--- config.mk ---
export PLATFORM = asap7
export DESIGN_NAME = qa_drv_hc_rx_almostfull_fifo
export DESIGN_NICKNAME = d
export VERILOG_FILES = /design/src/rtl/qa_drv_hc_pkg.sv /design/src/rtl/qa_drv_hc_fifo_mem.sv /design/src/rtl/qa_drv_hc_rx_almostfull_fifo.sv
export SDC_FILE = /design/constraint.sdc
export NUM_CORES = 2
export LEC_CHECK = 0
export BUFFER_PORTS_ARGS = -buffer_cell BUFx2_ASAP7_75t_R
export CAP_MARGIN = 5
export CORE_MARGIN = 0.5
export CORE_UTILIZATION = 45
export CORNER = BC
export CTS_BUF_LIST = BUFx8_ASAP7_75t_R
export DETAILED_ROUTE_END_ITERATION = 10
export GPL_TIMING_DRIVEN = 0
export HOLD_SLACK_MARGIN = 5.0
export PLACE_DENSITY = 0.74
export REMOVE_ABC_BUFFERS = 1
export SKIP_CTS_REPAIR_TIMING = 1
export SYNTH_ARGS = -nofsm -noshare
export SYNTH_HDL_FRONTEND = slang
export SYNTH_HIERARCHICAL = 1
export SYNTH_MINIMUM_KEEP_SIZE = 0
export SYNTH_SLANG_ARGS = --single-unit
--- constraint.sdc ---
# times in ps, capacitances in fF
create_clock -name clk -period 690 [get_ports clk]
set_input_delay 69 -clock clk [delete_from_list [all_inputs] [get_ports clk]]
set_output_delay 69 -clock clk [all_outputs]
set_load 3 [all_outputs]
--- src/rtl/qa_drv_hc_pkg.sv ---
// Shared definitions for both ends of the host-channel issue protocol.
package qa_drv_hc_pkg;

    // Entries the receive FIFO reserves once almostfull rises. This must match the issue-side
    // gate depth: producer sampling flop plus issue pipeline.
    localparam int unsigned QA_HC_DEFAULT_SLACK      = 4;
    localparam int unsigned QA_HC_DEFAULT_DEPTH      = 32;
    localparam int unsigned QA_HC_DEFAULT_DATA_WIDTH = 64;

    // Pointer index for the default-depth receive FIFO.
    typedef logic [$clog2(QA_HC_DEFAULT_DEPTH)-1:0] t_qa_hc_fifo_idx;

    // Payload word carried on the channel.
    typedef logic [QA_HC_DEFAULT_DATA_WIDTH-1:0] t_qa_hc_payload;

    // True when v is a non-zero power of two.
    function automatic bit qa_hc_is_pow2(input int unsigned v);
        return (v != 0) && ((v & (v - 1)) == 0);
    endfunction

endpackage

--- src/rtl/qa_drv_hc_fifo_mem.sv ---
// Simple dual-port storage: synchronous write, asynchronous read, contents not reset.
module qa_drv_hc_fifo_mem #(
    parameter int unsigned DATA_WIDTH = 64,
    parameter int unsigned DEPTH      = 32
) (
    input  logic                     clk,
    input  logic                     we,
    input  logic [$clog2(DEPTH)-1:0] waddr,
    input  logic [DATA_WIDTH-1:0]    wdata,
    input  logic [$clog2(DEPTH)-1:0] raddr,
    output logic [DATA_WIDTH-1:0]    rdata
);

    logic [DATA_WIDTH-1:0] mem_q [DEPTH];

    // Write port: one entry per accepted write, no reset so it maps onto plain RAM.
    always_ff @(posedge clk) begin
        if (we) begin
            mem_q[waddr] <= wdata;
        end
    end

    // Read port is combinational so the head entry is visible the cycle after it is written.
    assign rdata = mem_q[raddr];

endmodule

--- src/rtl/qa_drv_hc_rx_almostfull_fifo.sv ---
// Receive-side FIFO for the host-channel issue protocol. Buffers producer writes for the
// consumer and drives a registered almostfull that leaves SLACK entries for in-flight writes.
module qa_drv_hc_rx_almostfull_fifo
    import qa_drv_hc_pkg::*;
#(
    parameter int unsigned DATA_WIDTH = 64,
    parameter int unsigned DEPTH      = 32,
    parameter int unsigned SLACK      = QA_HC_DEFAULT_SLACK
) (
    input  logic                       clk,
    input  logic                       reset_n,
    input  logic                       enq_en,
    input  logic [DATA_WIDTH-1:0]      enq_data,
    output logic                       almostfull,
    input  logic                       deq_en,
    output logic [DATA_WIDTH-1:0]      first,
    output logic                       not_empty,
    output logic [$clog2(DEPTH+1)-1:0] count,
    output logic                       overflow,
    output logic                       underflow
);

    localparam int unsigned AW = $clog2(DEPTH);
    localparam int unsigned CW = $clog2(DEPTH + 1);

    localparam logic [CW-1:0] FULL_CNT   = CW'(DEPTH);
    localparam logic [CW-1:0] THRESH_CNT = CW'(DEPTH - SLACK);

    if (!qa_hc_is_pow2(DEPTH) || (DEPTH < 4) || (SLACK < 2) || (SLACK >= DEPTH))
    begin : g_param_check
        $fatal(1, "qa_drv_hc_rx_almostfull_fifo: DEPTH must be a power of 2 >= 4, 2 <= SLACK < DEPTH");
    end

    logic [AW-1:0] wr_ptr_q, rd_ptr_q;
    logic [CW-1:0] count_q, count_d;
    logic          not_empty_q, almostfull_q, overflow_q, underflow_q;
    logic          enq_acc, deq_acc;

    // Accept decisions. A full FIFO still takes a write when the head leaves on the same edge;
    // an empty FIFO never bypasses, so deq is refused even if a write arrives together.
    always_comb begin
        deq_acc = deq_en && (count_q != '0);
        enq_acc = enq_en && ((count_q < FULL_CNT) || deq_acc);
        count_d = count_q + {{(CW-1){1'b0}}, enq_acc} - {{(CW-1){1'b0}}, deq_acc};
    end

    // Pointers, occupancy and flags. Flags derive from count_d so they line up with count.
    always_ff @(posedge clk or negedge reset_n) begin
        if (!reset_n) begin
            wr_ptr_q     <= '0;
            rd_ptr_q     <= '0;
            count_q      <= '0;
            not_empty_q  <= 1'b0;
            almostfull_q <= 1'b0;
            overflow_q   <= 1'b0;
            underflow_q  <= 1'b0;
        end else begin
            if (enq_acc) begin
                wr_ptr_q <= wr_ptr_q + 1'b1;
            end
            if (deq_acc) begin
                rd_ptr_q <= rd_ptr_q + 1'b1;
            end
            count_q      <= count_d;
            not_empty_q  <= (count_d != '0);
            almostfull_q <= (count_d >= THRESH_CNT);
            if (enq_en && !enq_acc) begin
                overflow_q <= 1'b1;
            end
            if (deq_en && (count_q == '0)) begin
                underflow_q <= 1'b1;
            end
        end
    end

    qa_drv_hc_fifo_mem #(
        .DATA_WIDTH (DATA_WIDTH),
        .DEPTH      (DEPTH)
    ) u_mem (
        .clk   (clk),
        .we    (enq_acc),
        .waddr (wr_ptr_q),
        .wdata (enq_data),
        .raddr (rd_ptr_q),
        .rdata (first)
    );

    assign count      = count_q;
    assign not_empty  = not_empty_q;
    assign almostfull = almostfull_q;
    assign overflow   = overflow_q;
    assign underflow  = underflow_q;

endmodule
==> flow_metrics.py <==
metrics = {
    "cells_and_area": {
        "design.final.nets": 10438,
        "fill_cells": 13384,
        "area_delta_synth_final_pct": 4.68,
        "layout-drive-gt1-share_pct": 18.8,
        "finish.cell_count_without_fillers": 11151,
        "finish.instance_area_um2": 1440,
        "antenna_cells": 0,
    },
    "die": {
        "row_count": 204,
        "floorplan.io_pins": 142,
        "fp.dieW_um": 56.2,
        "floorplan.die_area_um2": 3160,
        "die_height_um": 56.2,
        "effective_utilization_at_floorplan_pct": 45.2,
        "core_area_um2": 3040,
    },
    "placement": {
        "place_ws_ps": 66.8,
        "dpl.hpwl_um": 19000,
        "dpl_cell_area_um2": 1380,
        "routability_congestion_estimate_from_global_placement": 0.542,
        "io_buffer_count": 141,
        "placed_cells_incl_taps": 10731,
    },
    "cts": {
        "tritoncts": "done",
        "clk_transition_reported_paths_ps": 12,
        "cts-root-to-sink-buffers": 3,
        "cts_buffers": 226,
        "clkLatencyLatePin_ps": 88,
        "cts.sink_count": 2068,
        "count_of_h_tree_levels_built_during_cts": 4,
        "root_buffer": "BUFx8_ASAP7_75t_R",
    },
    "power": {
        "p_per_area_nw_per_um2": 18000,
        "pwr-share-comb_pct": 46.2,
        "internal-power_mw": 17.2,
        "power_switching_mw": 8.71,
        "vdd.ir_drop.worst_uv": 8530,
        "netSwitchingFraction_pct": 33.7,
        "cellLeakagePower_nw": 887,
        "power.share.sequential_pct": 40.6,
        "p_clk_share_pct": 13.2,
    },
    "critical_path": {
        "rr_worst_depth": 10,
        "cpMaxStageDelayCell": "OA211x2_ASAP7_75t_R",
        "startpoint_type": "flip-flop",
        "end_kind": "output port",
        "cp.required_ps": 621,
        "worstSetupStartpoint": "rd_ptr_q[0]",
        "crit_path_cell_count": 13,
        "setup.worst_path.class": "flip-flop to output port",
        "critPathArrivalTime_ps": 633,
        "worst_path_most_repeated_cell": "BUFx16f_ASAP7_75t_R",
        "cp.buffers_inverters": 8,
        "regToRegStartpoint": "count[5]",
        "crit_chain": "BUFx3, INVx6, BUFx16f, BUFx16f, INVx11, BUFx16f, BUFx16f, OA211x2, AOI211x1, OR4x1, AND3x1, OR2x2, BUFx2",
        "crit_end": "first[44]",
        "worst_path_dominant_cell_family": "buffers and inverters",
        "timing.critical_path.slowest_cell_delay_ps": 63,
        "crit_fanout": 90,
        "timing.rr.end": "u_mem/mem_q[29][26]",
        "rrSetupSlack_ps": 289,
    },
    "sta": {
        "clk_skew_ps": 6.84,
        "maxClockFrequency_mhz": 1420,
        "timing.final.max_slew_violations": 11,
        "layout_setup_ws_ps": -12.1,
        "worst_slew_pin_slew_ps": 328,
        "final-setup-viol-count": 3,
        "finalHoldViolations": 0,
        "final_min_period_over_clock_period_pct": 102,
        "max_slew_margin_pct": -2.63,
        "min_clock_period_post_route_ps": 702,
    },
    "global_routing": {
        "grt_start_max_net_pins": 125,
        "global_route_congestion_overflow_total": 0,
        "global_route_wire_length_before_repair_um": 47100,
        "first_global_vias": 84921,
        "grt_use_total_pct": 11.7,
    },
    "synthesis": {
        "synth_top_area_cell": "DFFHQNx1_ASAP7_75t_R",
        "avgSynthCellArea_um2": 0.127,
        "post-synth-top-count-cell": "AO21x1_ASAP7_75t_R",
        "synth_area_leaders": "DFFHQNx1_ASAP7_75t_R (43%), AO21x1_ASAP7_75t_R (16%), NOR2x1_ASAP7_75t_R (13%)",
        "ys_async_sr_fraction_pct": 0.967,
        "synth_area_um2": 1370,
        "synth.top_cell.area_share_pct": 43.5,
        "synth_seq_cells": 2068,
        "syn-instance-count": 10843,
        "yosys_warnings": 33,
        "netlist_top_cells_count": "AO21x1_ASAP7_75t_R (2575), NOR2x1_ASAP7_75t_R (2066), DFFHQNx1_ASAP7_75t_R (2048)",
        "netlist-cell-type-count": 41,
        "ys.flop_type": "DFFHQNx1_ASAP7_75t_R",
        "synth_seq_area_share_pct": 44.0,
    },
    "route": {
        "detail_route.wirelength_um": 32200,
        "drtAntennaViolNets": 0,
        "detail_route.vias_per_cell": 8.38,
        "post_dr_wirelength_cell_um": 2.89,
        "vias": 93438,
        "remaining_drc_errors": 0,
        "drt_iter0_markers": 2384,
        "dr.pass1.iters": 5,
    },
    "min_path": {
        "min_path_type": "input pin to asynchronous set/reset pin",
    },
    "status": {
        "violations": "max-slew violations, negative setup slack",
        "run_status": "finished, violations left",
    },
    "run": {
        "number_of_maximum_capacitance_violations": 0,
    },
}
==> per-stage QoR <==
| step | hold slack [ps] | utilization [%] | setup TNS, ps | total power [mW] |
|---|---|---|---|---|
| CTS | -30.5 | 47.2 | -1097 | 25.7 |
| detailed placement | 46.6 | 45.4 | 0 | 22.3 |
| global placement | 46.4 | 43.5 | -705764 | 21.6 |
| global route | 11.8 | 47.3 | -1.90 | 26.6 |
| finish | 22.1 | 47.3 | -23.9 | 25.9 |
| floorplan | 47.7 | - | -373749 | 20.9 |
==> sequential cells by signal (all words and copies together), names as in the netlist <==
register,cells
u_mem/mem_q,2048
count,6
rd_ptr_q,5
wr_ptr_q,5
almostfull,1
not_empty,1
overflow,1
underflow,1
==> kinds of logic (layout without fill, tap and decap cells) <==
| group | count (synthesis) | count (layout) | synth area share, % |
|---|---|---|---|
| AOI/OAI and AO/OA | 3590 | 3590 | 25.6 |
| and+or+nand+nor | 3514 | 3515 | 22.5 |
| DFF | 2068 | 2068 | 44.0 |
| buffers and inverters | 1657 | 1331 | 7.67 |
| xor gates and xnor gates | 12 | 12 | 0.141 |
| adders and majority gates | 1 | 1 | 0.0149 |
| other | 1 | 20 | 0.00319 |
==> final cells by class <==
| cell class | instances | area, um^2 | share of cell area [%] |
|---|---|---|---|
| clock buffer | 270 | 47.2 | 3.29 |
| clock inverter | 126 | 6.94 | 0.483 |
| inverter | 600 | 27.0 | 1.88 |
| multi-input combinational | 7118 | 665 | 46.3 |
| sequential | 2068 | 605 | 42.1 |
| tap | 614 | 17.9 | 1.25 |
| tie | 20 | 0.875 | 0.0609 |
| timing repair buffer | 332 | 67.4 | 4.69 |
| timing repair inverter | 3 | 0.321 | 0.0223 |
==> metal layers <==
layer  global-route usage, %  up-vias  routed length, um
M6                         0        0                  1
M2                      28.0    51444              11700
M3                      24.5     6347              15700
M7                         0        -                  0
M5                      2.09        2                784
M4                      2.47      610               4010
M1                         -    35035                  -
==> worst register-to-register path, stage delays in order (launching register included) <==
cell and delay [ps]:
DFFASRHQNx1_ASAP7_75t_R 57, NOR2x1_ASAP7_75t_R 17, OR2x2_ASAP7_75t_R 24, INVx1_ASAP7_75t_R 24, AND3x1_ASAP7_75t_R 43, AND4x2_ASAP7_75t_R 74
BUFx16f_ASAP7_75t_R 34, BUFx16f_ASAP7_75t_R 36, BUFx16f_ASAP7_75t_R 32, NOR2x1_ASAP7_75t_R 39, AO21x1_ASAP7_75t_R 18
==> power by group through the flow <==
stage | registers [mW] | clock network (mW) | logic [mW]
6_report | 10.5 | 3.42 | 12.0
3_5_place_dp | 10.6 | 0 | 11.7
4_1_cts | 10.5 | 3.43 | 11.8
3_3_place_gp | 10.6 | 0 | 11.0
5_1_grt | 10.6 | 3.57 | 12.4
2_1_floorplan | 10.5 | 0 | 10.4
==> cell usage in the layout, fill, tap and decap left out, types with 21 or more instances in the layout <==
cell and instances:
AND2x2_ASAP7_75t_R 389, AND3x1_ASAP7_75t_R 43, AO21x1_ASAP7_75t_R 2575, AOI211x1_ASAP7_75t_R 80
AOI21x1_ASAP7_75t_R 94, BUFx16f_ASAP7_75t_R 170, BUFx2_ASAP7_75t_R 148, BUFx8_ASAP7_75t_R 275
DFFHQNx1_ASAP7_75t_R 2048, INVx1_ASAP7_75t_R 699, NAND2x1_ASAP7_75t_R 609, NOR2x1_ASAP7_75t_R 2054
OA211x2_ASAP7_75t_R 688, OA21x2_ASAP7_75t_R 48, OA33x2_ASAP7_75t_R 21, OR2x2_ASAP7_75t_R 113
OR3x1_ASAP7_75t_R 160, OR4x1_ASAP7_75t_R 92
==> worst min path at each step <==
stage	cells after the start	slack (ps)	end
final	4	22	not_empty
after global routing	4	12	not_empty
after CTS	1	-30	count[4]
after detailed placement	2	47	overflow
after global placement	2	46	overflow
after floorplan	2	48	u_mem/mem_q[13][0]
No activity file was read; power rests on OpenSTA's default activity.
